<file path="src/rtl/pc_gen_if.sv">
// pc_gen_if: fetch-side bundle between the PC generator and its neighbours
// Ports (signals): stall, instr_ready, branch_taken/branch_target,
//   trap_redirect/trap_target driven by the master; pc, fetch_valid and
//   misalign_exc driven back by the slave (pc_gen).
interface pc_gen_if;
  logic        stall;
  logic        instr_ready;
  logic        branch_taken;
  logic [31:0] branch_target;
  logic        trap_redirect;
  logic [31:0] trap_target;
  logic [31:0] pc;
  logic        fetch_valid;
  logic        misalign_exc;
  modport master (
    output stall, instr_ready, branch_taken, branch_target, trap_redirect, trap_target,
    input  pc, fetch_valid, misalign_exc
  );
  modport slave (
    input  stall, instr_ready, branch_taken, branch_target, trap_redirect, trap_target,
    output pc, fetch_valid, misalign_exc
  );
endinterface

</file>
<file path="src/rtl/pc_gen.sv">
// pc_gen: program counter generator with sequential advance, stall, and prioritised trap/branch redirects
// Ports: clk, rst_n (async, active-low), bus (pc_gen_if.slave: stall, instr_ready,
//   branch/trap redirect requests and targets in; pc, fetch_valid, misalign_exc out).
// Optional macro PC_MISALIGN_CHECK_EN enables the misaligned-target pulse on misalign_exc.
module pc_gen #(
  parameter logic [31:0] RESET_VECTOR = 32'h0000_0000
) (
  input  logic     clk,
  input  logic     rst_n,
  pc_gen_if.slave  bus
);
  typedef enum logic [1:0] {BOOT, RUN, WAIT, PEND} state_e;
  state_e      state_q, state_d;
  logic [31:0] pc_q, pc_d, pend_target_q, pend_target_d;
  logic        pend_trap_q, pend_trap_d;
  logic        redir, active;
  logic [31:0] raw_tgt, redir_tgt;
  always_comb begin
    redir     = bus.trap_redirect | bus.branch_taken;
    raw_tgt   = bus.trap_redirect ? bus.trap_target : bus.branch_target;
    redir_tgt = raw_tgt & 32'hFFFF_FFFC;
    active    = (state_q == RUN) || (state_q == WAIT);
    state_d       = state_q;
    pc_d          = pc_q;
    pend_target_d = pend_target_q;
    pend_trap_d   = pend_trap_q;
    case (state_q)
      BOOT: state_d = RUN;
      RUN, WAIT: begin
        if (redir) begin
          if (bus.instr_ready) begin
            pc_d    = redir_tgt;
            state_d = RUN;
          end else begin
            // the outstanding fetch must drain before the redirect takes effect
            pend_target_d = redir_tgt;
            pend_trap_d   = bus.trap_redirect;
            state_d       = PEND;
          end
        end else if (bus.instr_ready) begin
          state_d = RUN;
          pc_d    = bus.stall ? pc_q : pc_q + 32'd4;
        end else begin
          state_d = WAIT;
        end
      end
      default: begin
        // a latched trap cannot be displaced by a later branch
        if (bus.trap_redirect) begin
          pend_target_d = redir_tgt;
          pend_trap_d   = 1'b1;
        end else if (bus.branch_taken && !pend_trap_q) begin
          pend_target_d = redir_tgt;
        end
        if (bus.instr_ready) begin
          pc_d        = pend_target_d;
          pend_trap_d = 1'b0;
          state_d     = RUN;
        end
      end
    endcase
  end
  always_ff @(posedge clk or negedge rst_n) begin
    if (!rst_n) begin
      state_q       <= BOOT;
      pc_q          <= RESET_VECTOR & 32'hFFFF_FFFC;
      pend_target_q <= 32'h0;
      pend_trap_q   <= 1'b0;
    end else begin
      state_q       <= state_d;
      pc_q          <= pc_d;
      pend_target_q <= pend_target_d;
      pend_trap_q   <= pend_trap_d;
    end
  end
  assign bus.pc          = pc_q;
  assign bus.fetch_valid = active & bus.instr_ready & ~redir;
`ifdef PC_MISALIGN_CHECK_EN
  assign bus.misalign_exc = active & redir & (|raw_tgt[1:0]);
`else
  assign bus.misalign_exc = 1'b0;
`endif
endmodule

</file>
<file path="src/flat_wrapper.sv">
// flat-port wrapper written by rule: the top's interface ports become plain ports
module pc_gen_flat 
#(
  parameter logic [31:0] RESET_VECTOR = 32'h0000_0000
)
  (clk, rst_n, bus_stall, bus_instr_ready, bus_branch_taken, bus_branch_target, bus_trap_redirect, bus_trap_target, bus_pc, bus_fetch_valid, bus_misalign_exc);
  pc_gen_if bus_i ();
  input  logic clk;
  input  logic rst_n;
  input wire logic [$bits(bus_i.stall)-1:0] bus_stall;
  input wire logic [$bits(bus_i.instr_ready)-1:0] bus_instr_ready;
  input wire logic [$bits(bus_i.branch_taken)-1:0] bus_branch_taken;
  input wire logic [$bits(bus_i.branch_target)-1:0] bus_branch_target;
  input wire logic [$bits(bus_i.trap_redirect)-1:0] bus_trap_redirect;
  input wire logic [$bits(bus_i.trap_target)-1:0] bus_trap_target;
  output wire logic [$bits(bus_i.pc)-1:0] bus_pc;
  output wire logic [$bits(bus_i.fetch_valid)-1:0] bus_fetch_valid;
  output wire logic [$bits(bus_i.misalign_exc)-1:0] bus_misalign_exc;
  assign bus_i.stall = bus_stall;
  assign bus_i.instr_ready = bus_instr_ready;
  assign bus_i.branch_taken = bus_branch_taken;
  assign bus_i.branch_target = bus_branch_target;
  assign bus_i.trap_redirect = bus_trap_redirect;
  assign bus_i.trap_target = bus_trap_target;
  assign bus_pc = bus_i.pc;
  assign bus_fetch_valid = bus_i.fetch_valid;
  assign bus_misalign_exc = bus_i.misalign_exc;
  pc_gen #(.RESET_VECTOR(RESET_VECTOR)) u_core (.clk(clk), .rst_n(rst_n), .bus(bus_i));
endmodule
</file>
<file path="config.mk">
export PLATFORM = ihp-sg13g2
export DESIGN_NAME = pc_gen_flat
export DESIGN_NICKNAME = d
export VERILOG_FILES = /design/src/rtl/pc_gen_if.sv /design/src/rtl/pc_gen.sv /design/src/flat_wrapper.sv
export SDC_FILE = /design/constraint.sdc
export NUM_CORES = 1
export LEC_CHECK = 0
export CAP_MARGIN = 20
export CELL_PAD_IN_SITES_DETAIL_PLACEMENT = 0
export CELL_PAD_IN_SITES_GLOBAL_PLACEMENT = 1
export CORE_MARGIN = 30
export CORE_UTILIZATION = 40
export DETAILED_ROUTE_END_ITERATION = 10
export DONT_BUFFER_PORTS = 1
export GPL_TIMING_DRIVEN = 0
export PLACE_DENSITY_LB_ADDON = 0.1
export REMOVE_ABC_BUFFERS = 1
export SLEW_MARGIN = 15
export SYNTH_ARGS = -nofsm -noshare
export SYNTH_HDL_FRONTEND = slang
export SYNTH_SLANG_ARGS = --single-unit
</file>
<file path="constraint.sdc">
create_clock -name clk -period 3.35 [get_ports clk]
set_input_delay 0.5025 -clock clk [delete_from_list [all_inputs] [get_ports clk]]
set_output_delay 0.5025 -clock clk [all_outputs]
set_load 0.005 [all_outputs]
</file>
== Word-level counts from Yosys, hierarchy flattened ==
Index checks and enable logic that the tools add are counted.

* $add $sub $neg: 1
* Eq/ne operators: 5
* Muxes and demuxes: 22
* Bitwise logic cells: 5
* Reductions and logical operators: 10

{| class="wikitable"
|+ Operator list
! cell !! number
|-
| 32-bit two-way mux || 10
|-
| 32-bit case mux with 2 select lines || 2
|-
| 32-bit by 3-bit adder with 32-bit output, second input constant || 1
|-
| 2-bit two-way mux || 4
|-
| 3-bit AND reduction || 2
|-
| 3-bit nonzero test || 2
|-
| 1-bit two-way mux || 4
|-
| 2-bit case mux with 2 select lines || 1
|-
| 4-bit AND reduction || 1
|-
| 3-bit by 2-bit != test with 1-bit output, second input constant || 1
|-
| 1-bit AND || 2
|-
| 2-bit by 1-bit == test with 1-bit output, second input constant || 1
|-
| 2-bit == test, second input constant || 1
|-
| 2-bit zero test || 1
|-
| 2-bit by 1-bit != test with 1-bit output, second input constant || 1
|-
| 2-bit != test, second input constant || 1
|-
| 1-bit inverter || 2
|-
| 1-bit case mux with 2 select lines || 1
|-
| 2-bit OR reduction || 1
|-
| 1-bit logical AND || 1
|-
| 1-bit zero test || 1
|-
| 1-bit logical OR || 1
|-
| 1-bit bitwise OR || 1
|}

* Bits in registers: 67
* Input bits: 70
* Output and inout bits: 34
* Logic and storage cells: 47

== Logic depth before layout (Yosys ltp) ==
Gate-level depths: netlist (run 1).

* Word-level depth: 6
* Gate-level depth with buffers: 9
* Mapped depth without buffers: 5

== Worst setup path after synthesis (run 1) ==
Ideal clock, no wire load.

* Path type: input-to-reg
* Start point: in bus_branch_taken
* End point: reg u_core.pc_q[25], in the netlist u_core.bus.pc[25]
* Library setup time: 0.136 ns
* Arrival time: 1.484 ns
* Required time: 3.214 ns
* Path slack: 1.730 ns
* Cell stages on the path: 8
* Path buffers: 3
* Path through: buf_2 -> nor2b_1 -> buf_2 -> buf_1 -> mux2_1 -> nand2b_1 -> a221oi_1 -> a221oi_1

* Longest elaborated chain between the ends: 5
* Elaborated cells between the ends (all ways): 9
* Those cells by class: eq/ne (1); mux (5); bitwise (1); reduce/logical (2)

{| class="wikitable"
|+ RTL lines
! item !! line !! source
|-
| start, declared || flat_wrapper.sv:12 || <nowiki>input wire logic [$bits(bus_i.branch_taken)-1:0] bus_branch_taken;</nowiki>
|-
| 1-bit logical AND || pc_gen.sv:52 || <nowiki>end else if (bus.branch_taken && !pend_trap_q) begin</nowiki>
|-
| 32-bit two-way mux || pc_gen.sv:52 ||
|-
| 32-bit two-way mux || pc_gen.sv:49 || <nowiki>if (bus.trap_redirect) begin</nowiki>
|-
| 32-bit two-way mux || pc_gen.sv:55 || <nowiki>if (bus.instr_ready) begin</nowiki>
|-
| 32-bit case mux with 2 select lines || pc_gen.sv:27 || <nowiki>case (state_q)</nowiki>
|-
| end signal, assigned || pc_gen.sv:66 || <nowiki>pc_q <= RESET_VECTOR & 32'hFFFF_FFFC;</nowiki>
|-
| end signal, assigned || pc_gen.sv:71 || <nowiki>pc_q <= pc_d;</nowiki>
|-
| end, declared || pc_gen.sv:14 || <nowiki>logic [31:0] pc_q, pc_d, pend_target_q, pend_target_d;</nowiki>
|}

Several ways; a longest one is shown, not always the timed one. The select of a mux whose other input is x is not followed.
A chain may end at the register's enable or synchronous reset.

== Worst setup path in the final report (run 1) ==
* Start point: in bus_trap_redirect
* End point: reg u_core.pc_q[31], in the netlist u_core.bus.pc[31]

* Longest elaborated chain between the ends: 5
* Elaborated cells between the ends (all ways): 10
* Those cells by class: eq/ne (1); mux (7); bitwise (1); reduce/logical (1)

{| class="wikitable"
|+ RTL lines
! item !! line !! source
|-
| start, declared || flat_wrapper.sv:14 || <nowiki>input wire logic [$bits(bus_i.trap_redirect)-1:0] bus_trap_redirect;</nowiki>
|-
| 32-bit two-way mux || pc_gen.sv:20 || <nowiki>raw_tgt = bus.trap_redirect ? bus.trap_target : bus.branch_target;</nowiki>
|-
| 32-bit two-way mux || pc_gen.sv:52 ||
|-
| 32-bit two-way mux || pc_gen.sv:49 ||
|-
| 32-bit two-way mux || pc_gen.sv:55 ||
|-
| 32-bit case mux with 2 select lines || pc_gen.sv:27 ||
|}

Several ways; a longest one is shown, not always the timed one. The select of a mux whose other input is x is not followed.

==> metrics, run 1 <==
outcome finished, violations left; failing checks fanout limit; Buf/Inv on CP 4; RSZ-0062 raised after global routing no; Hold EP u_core.pend_target_q[0]; worst setup margin 1281 ps; P_leak 810.3 nW; Crit. End Element flop; Post-Syn Instances 660; Detailed Place HPWL 21.39 mm; DRC violations left 0; clk sinks 67; Area Growth Syn to Fin 9.358%; Yosys cell types 34; Finished Layout Cells 698; dpl cell area 0.009103 sq mm; Clock transition at path regs 30 ps; # setup viols final 0; FF-to-FF Start u_core.state_q[0]; #FFs+latches synth 67; crit path DAT 2230 ps; delay-heaviest family, CP simple AND/OR/NAND/NOR gates; actual slew at the worst max-slew pin 443.9 ps; slowest CP cell nand3_1; share of layout cells above drive strength 1 3.295%; Slew Limit Fails 0; TritonRoute pass-1 iters 5; fin crit share 61.76%; Placed Cells 668; Crit path top cell by count buf_1; top cells by area, synth dfrbpq_1 36%, mux2_1 9.0%, a21oi_1 7.5%; post-CTS setup buffer count 0; wire length per cell 40.13 microns; Hold Buf Count CTS 0; final wirelength 28.01 mm; GPL Wtd Cong 0.5363; Reg2Reg Depth 8; htree depth 4; Max Freq 483.3 MHz; IO Count 104; Nets 757; Synth warnings 1; R2R setup slack 1330 ps; clk root buf buf_8; Clock Skew 4.239 ps; max_slew headroom 82.29%; Synth top area share 36.18%; Top FF cell, synth dfrbpq_1; crit path kind primary input to flop; first-iteration detailed-routing DRC count 328; worst path cell trace nor2_1 > buf_1 > nand3_1 > and2_1 > buf_1 > buf_1 > buf_1 > and4_1 > nor4_1; pins over their fanout limit 1; vias per cell 7.398; GR Overflow Total 0; Max Fanout on Critical Path 64; Cell Rows 39; Data required, critical path 3510 ps; critical path launch point bus_trap_redirect; worst skew pair latency 300 ps; CTS tree done; Hold Vio Cnt, Final 0; # Taps 0; post-CTS sizing 0; crit path launch type primary input; DIE AREA 0.04436 sq mm; starting density of the core 40.97%; DR vias 5164; worst hold path class flop to flop; pwr/cell area 283.7 mW/mm^2; pin count of the biggest net entering global routing 68; max incr delay on CP 440 ps; Synth Cell Area 0.009074 sq mm; Max Cap Violations 0; cell taking the most area after synthesis dfrbpq_1; hold path cells 1; Final ANT Viol Nets 0; antenna violations before repair 0; min Tclk post-route 2069 ps; CTS Buffer Depth 2; Mean Syn Cell Area 13.75 sq um; r2r endpoint u_core.pend_target_q[26]; pre-CTS WS 929.8 ps; Tot GR Track Use 8.315%; CTS buffer count 17; die span in y 210.6 microns; Die Width 210.6 microns; first-pass GRT wire length 40.45 mm; sequential-to-total area share from yosys stat 36.18%; Inserted Diodes 0; post-route cell area 0.009923 sq mm; Port Buffers 0; hold wc startpoint u_core.pend_target_q[0]; core area 0.02215 sq mm; maximum vdd drop 3.544 mV; vias in the first global route 5024; total power 0.002815 W; Util after Layout 44.80%
==> state kept, by name (all words and copies together), names as in the netlist <==
register              count
u_core.bus.pc            32
u_core.pend_target_q     32
u_core.state_q            2
u_core.pend_trap_q        1
==> cell families after synthesis <==
kind of cell / share of synthesized area, %
mux: 9.000
simple gates: 22.14
flops: 36.18
other cells: 0.08000
xor+xnor: 0.4800
compound gates: 25.08
buf+inv: 7.040
==> layer usage <==
| layer | vias to the layer above | wire (microns) | track usage (%) | share of wire, % |
|---|---|---|---|---|
| Metal5 | - | 4 | 0 | 0.014 |
| Metal1 | 2486 | - | - | - |
| Metal4 | 2 | 1303 | 0.3518 | 4.7 |
| Metal2 | 2475 | 13960 | 20.24 | 50 |
| Metal3 | 201 | 12750 | 13.41 | 46 |
==> cell usage in the layout (no fill, tap or decap), drive strengths merged <==
master  Yosys  routed
or3         4       4
o21ai      73      73
and3        4       4
nor2b       7       7
nand3      29      29
a21o       19      19
nand2      52      52
nor3       13      13
xnor2       2       2
and2       25      25
nand4       9       9
buf        54      79
nor4       12      12
or2         5       5
nand3b      1       1
nor2       47      47
a221oi     19      19
dfrbpq     67      67
tielo       1       1
a22oi      37      37
a21oi      76      76
or4         2       2
xor2        1       1
nand2b     11      11
inv        40      53
and4        5       5
mux2       45      45
==> synthesized netlist by cell type, types with 2 or more instances <==
cell,instances
a21oi_1,75
and2_1,25
mux2_1,45
buf_2,12
a21o_1,19
nand2b_1,11
and3_1,4
or4_1,2
nand2_1,51
xnor2_1,2
buf_1,41
nor4_2,2
a221oi_1,19
dfrbpq_1,67
nand4_1,9
nand3_1,29
and4_1,4
nor3_1,13
or3_1,3
nor2b_1,7
a22oi_1,37
nor4_1,10
inv_1,40
nor2_1,47
o21ai_1,73
or2_1,5
==> area by class of cell <==
| type | instances | area [sq um] |
|---|---|---|
| Clock buffer | 17 | 749.3 |
| Fill cell | 1373 | 12230 |
| Inverter | 40 | 217.7 |
| Multi-Input combinational cell | 498 | 5146 |
| Tie cell | 1 | 7.258 |
| Timing Repair Buffer | 62 | 450.0 |
| Sequential cell | 67 | 3282 |
| Clock inverter | 13 | 70.76 |
==> how the worst max path moves through the flow <==
stage / cells after the start / end
4_1_cts: 9 / u_core.bus.pc[31]
3_3_place_gp: 5 / u_core.bus.pc[27]
6_report: 9 / u_core.bus.pc[31]
2_1_floorplan: 5 / u_core.bus.pc[27]
5_1_grt: 9 / u_core.bus.pc[31]
3_5_place_dp: 9 / u_core.bus.pc[31]
==> worst register-to-register path: cells and delay by family, from the launching register on <==
family	cells	stage delay [ps]
AOI/OAI and AO/OA	3	430
xor gates and xnor gates	1	290
buffers and inverters	3	780
DFF	1	220
and+or+nand+nor	1	170
==> report_power, final <==
part | internal [W] | total [W] | switching, W
Combinational | 0.000173 | 0.000416 | 0.000243
Sequential | 0.00124 | 0.00135 | 0.000106
Clock | 0.000726 | 0.00105 | 0.000323
==> metrics by stage <==
stage          TNS [ps]  hold slack [ps]
3_5_place_dp          0            267.9
3_3_place_gp      -9157            264.4
5_1_grt               0            288.2
4_1_cts               0            276.6
6_report              0            273.0
2_1_floorplan         0            254.5
No activity file was read; power rests on OpenSTA's default activity.
==> run 2, diff against run 1 <==
ABC_AREA = 1   (was unset)
clock period = 1.95 ns   (was 3.35 ns; I/O delays follow)
==> metrics, run 2 <==
Port Buffers 0 (unchanged); CTS Buffer Depth 2 (unchanged); Area Growth Syn to Fin 15.72% (was 9.358%); slowest CP cell dfrbpq_2 (was nand3_1); leading cell type in the layout, fill and taps excluded nand2_1 (was a21oi_1); list of most frequent post-synthesis cells 107 x nand2_1, 89 x inv_1, 68 x o21ai_1 (was 75 x a21oi_1, 73 x o21ai_1, 67 x dfrbpq_1); DR vias 4593 (was 5164); top cells by area, synth dfrbpq_1 40%, nand2_1 9.5%, a22oi_1 8.6% (was dfrbpq_1 36%, mux2_1 9.0%, a21oi_1 7.5%); Hold Buf Count CTS 0 (unchanged); Clock Skew 4.281 ps (was 4.239 ps); Synth Cell Area 0.008159 sq mm (was 0.009074 sq mm); RSZ-0062 raised after global routing yes (was no); post-route cell area 0.009442 sq mm (was 0.009923 sq mm); max_slew headroom 89.93% (was 82.29%); max incr delay on CP 230 ps (was 440 ps); core area 0.01994 sq mm (was 0.02215 sq mm); Tot GR Track Use 7.424% (was 8.315%); Clock transition at path regs 30 ps (about the same); Sw Ratio 22.24% (was 23.86%); outcome finished, violations left (unchanged); DIE AREA 0.04114 sq mm (was 0.04436 sq mm); logic gate share of total power 13.6% (was 14.8%); Cell Rows 37 (was 39); Yosys cell types 25 (was 34); wire length on Metal3 10.58 mm (was 12.75 mm); Synth warnings 1 (unchanged); Sequential Power Share 47.9% (about the same); Fin Setup TNS -2559 ps (was 0 ps); wl on Metal2 11.07 mm (was 13.96 mm); cell taking the most area after synthesis dfrbpq_1 (unchanged); combinational family with the most area after synthesis compound AO/OA/AOI/OAI gates (unchanged); Top FF cell, synth dfrbpq_1 (unchanged); clk root buf buf_8 (unchanged); total power 0.004644 W (was 0.002815 W); Clk pwr share 38.4% (was 37.3%); vias in the first global route 4789 (was 5024); DRC violations left 0 (unchanged); share of layout cells above drive strength 1 10.72% (was 3.295%); IO Count 104 (unchanged); Mean Syn Cell Area 12.63 sq um (was 13.75 sq um); Sw Pwr 0.001033 W (was 0.0006718 W); vias per cell 6.397 (was 7.398); dpl cell area 0.008207 sq mm (was 0.009103 sq mm); Synth top area share 40.24% (was 36.18%); actual slew at the worst max-slew pin 252.4 ps (was 443.9 ps); R2R setup slack -300 ps (was 1330 ps); crit path kind flop to flop (was primary input to flop); failing checks fanout limit, setup timing (was fanout limit); WL Metal4 1.076 mm (was 1.303 mm); CTS tree done (unchanged); #FFs+latches synth 67 (unchanged); internal power 0.003611 W (was 0.002143 W); Crit. End Element flop (unchanged); Max Cap Violations 0 (unchanged); htree depth 4 (unchanged); # Taps 0 (unchanged); # setup viols final 11 (was 0); Max Freq 443.5 MHz; post-synthesis mux area share 0% (was 9.000%); Data required, critical path 2130 ps (was 3510 ps); Detailed Place HPWL 16.83 mm (was 21.39 mm); antenna violations before repair 0 (unchanged); worst path cell trace nand2_2 > nor3_2 > nand4_1 > buf_2 > nor3_2 > nand4_1 > buf_2 > nor3_2 > nand4_1 > nor3_2 > nand4_1 > buf_2 > nor3_2 > buf_2 > nand4_1 > nand2_2 > nand2_2 > nand2b_2 > nand2_2 (was nor2_1 > buf_1 > nand3_1 > and2_1 > buf_1 > buf_1 > buf_1 > and4_1 > nor4_1); min Tclk post-route 2255 ps; final wirelength 22.74 mm (was 28.01 mm); TritonRoute pass-1 iters 4 (was 5); GR Overflow Total 0 (unchanged); worst setup margin -304.8 ps (was 1281 ps); wire length per cell 31.66 microns (was 40.13 microns); Die Width 202.8 microns (was 210.6 microns); P_leak 700.7 nW (was 810.3 nW); die span in y 202.8 microns (was 210.6 microns); crit path DAT 2440 ps (was 2230 ps); Slew Limit Fails 0 (unchanged); most frequent cell after synthesis nand2_1 (was a21oi_1); pin count of the biggest net entering global routing 68 (unchanged); commonest cells after routing, fill and taps aside 105 x nand2_1, 99 x inv_1, 68 x o21ai_1, 67 x a21oi_1, 65 x a22oi_1 (was 75 x a21oi_1, 73 x o21ai_1, 67 x dfrbpq_1, 62 x buf_1, 53 x inv_1); worst hold margin 77.97 ps (was 273.0 ps); Final ANT Viol Nets 0 (unchanged); sequential-to-total area share from yosys stat 40.24% (was 36.18%); fin crit share 115.6%; Nets 777 (was 757); Hold Vio Cnt, Final 0 (unchanged); compound-cell area share of the yosys netlist 25.68% (was 25.08%); first-pass GRT wire length 34.62 mm (was 40.45 mm); maximum vdd drop 5.701 mV (was 3.544 mV); clk sinks 67 (unchanged); starting density of the core 40.92% (was 40.97%); post-synthesis simple-gate area fraction 22.35% (was 22.14%); worst hold path class primary input to flop (was flop to flop); worst skew pair latency 290 ps (was 300 ps); CTS buffer count 17 (unchanged); GPL Wtd Cong 0.5187 (was 0.5363); Post-Syn Instances 646 (was 660); XOR/XNOR share of the synthesized area 1.424% (was 0.4800%); crit path launch type flop (was primary input); first-iteration detailed-routing DRC count 236 (was 328); Inserted Diodes 0 (unchanged); pwr/cell area 491.9 mW/mm^2 (was 283.7 mW/mm^2); pins over their fanout limit 1 (unchanged); Max Fanout on Critical Path 5 (was 64)
==> run 2: cell count changes after synthesis, moves of 8 or more <==
cell / delta
a21oi_1: -8
buf_2: -12
a22oi_1: +28
nor4_1: -10
mux2_1: -45
nor2_1: +9
inv_1: +49
nor3_1: -8
and2_1: -19
nand2b_1: +8
nand2_1: +56
nand3_1: -21
a221oi_1: -19
==> run 2: what timing repair did <==
item | CTS | global route
endpoints found under the setup margin | 56 | 51
cloned | 0 | 0
setup buffers | 48 | 11
hold endpoints to repair | 0 | 0
pin swaps | 11 | 16
gates resized for setup | 32 | 25
==> run 2: metal layers <==
| layer | global-route usage [%] | part of all wire [%] | up-vias |
|---|---|---|---|
| Metal2 | 17.13 | 49 | 2125 |
| Metal4 | 0.4642 | 4.7 | 2 |
| Metal5 | 0 | 0.031 | - |
| Metal1 | - | - | 2333 |
| Metal3 | 12.60 | 47 | 133 |
==> run 2: worst max-delay path: cells and delay by family (launching register included) <==
kind / cells / cell delay (ps)
AND/OR/NAND/NOR: 15 / 1470
buffers and inverters: 4 / 460
flip-flops: 1 / 230
==> run 2: layout make-up <==
cell class | instances | area (sq um)
tie cells | 1 | 7.258
clock buffers | 17 | 749.3
flip-flops and latches | 67 | 3290
inverters | 91 | 508.0
fillers | 1264 | 10500
multi-input cells | 447 | 4072
clock inverters | 13 | 70.76
repair buffers | 82 | 745.7
==> run 2: logic make-up (layout without fill, tap and decap cells) <==
logic type,after synthesis,in the layout
compound gates,213,213
xor+xnor,8,8
buf+inv,131,203
flops,67,67
other cells,1,1
simple gates,226,226
==> run 2: final timing paths <==
path / start / endpoint / depth (start not counted)
setup / recovery: u_core.bus.pc[2] / u_core.bus.pc[31] / 19
hold / removal: bus_instr_ready / u_core.state_q[1] / 1
hold reg to reg: u_core.pend_target_q[2] / u_core.pend_target_q[2] / 2
max in group asynchronous: rst_n / u_core.pend_target_q[0] / 0
setup reg to reg: u_core.bus.pc[2] / u_core.bus.pc[31] / 19
min in group asynchronous: rst_n / u_core.pend_target_q[20] / 0
==> run 2: per-stage QoR <==
step                utilization [%]  setup slack [ps]  std cells
floorplan                         -             -1118        606
global placement              39.27             -3166        606
detailed placement            41.16             -1004        658
CTS                           47.03            -477.4        722
global route                  47.36            -611.9        718
finish                        47.36            -304.8        718
==> run 2: power groups by stage <==
stage | sequential [W] | clock [W] | combinational [W]
3_3_place_gp | 0.00224 | 0 | 0.000558
5_1_grt | 0.00226 | 0.00187 | 0.000724
2_1_floorplan | 0.00219 | 0 | 0.000442
3_5_place_dp | 0.00225 | 0 | 0.000584
6_report | 0.00223 | 0.00179 | 0.000634
4_1_cts | 0.00223 | 0.00181 | 0.000632
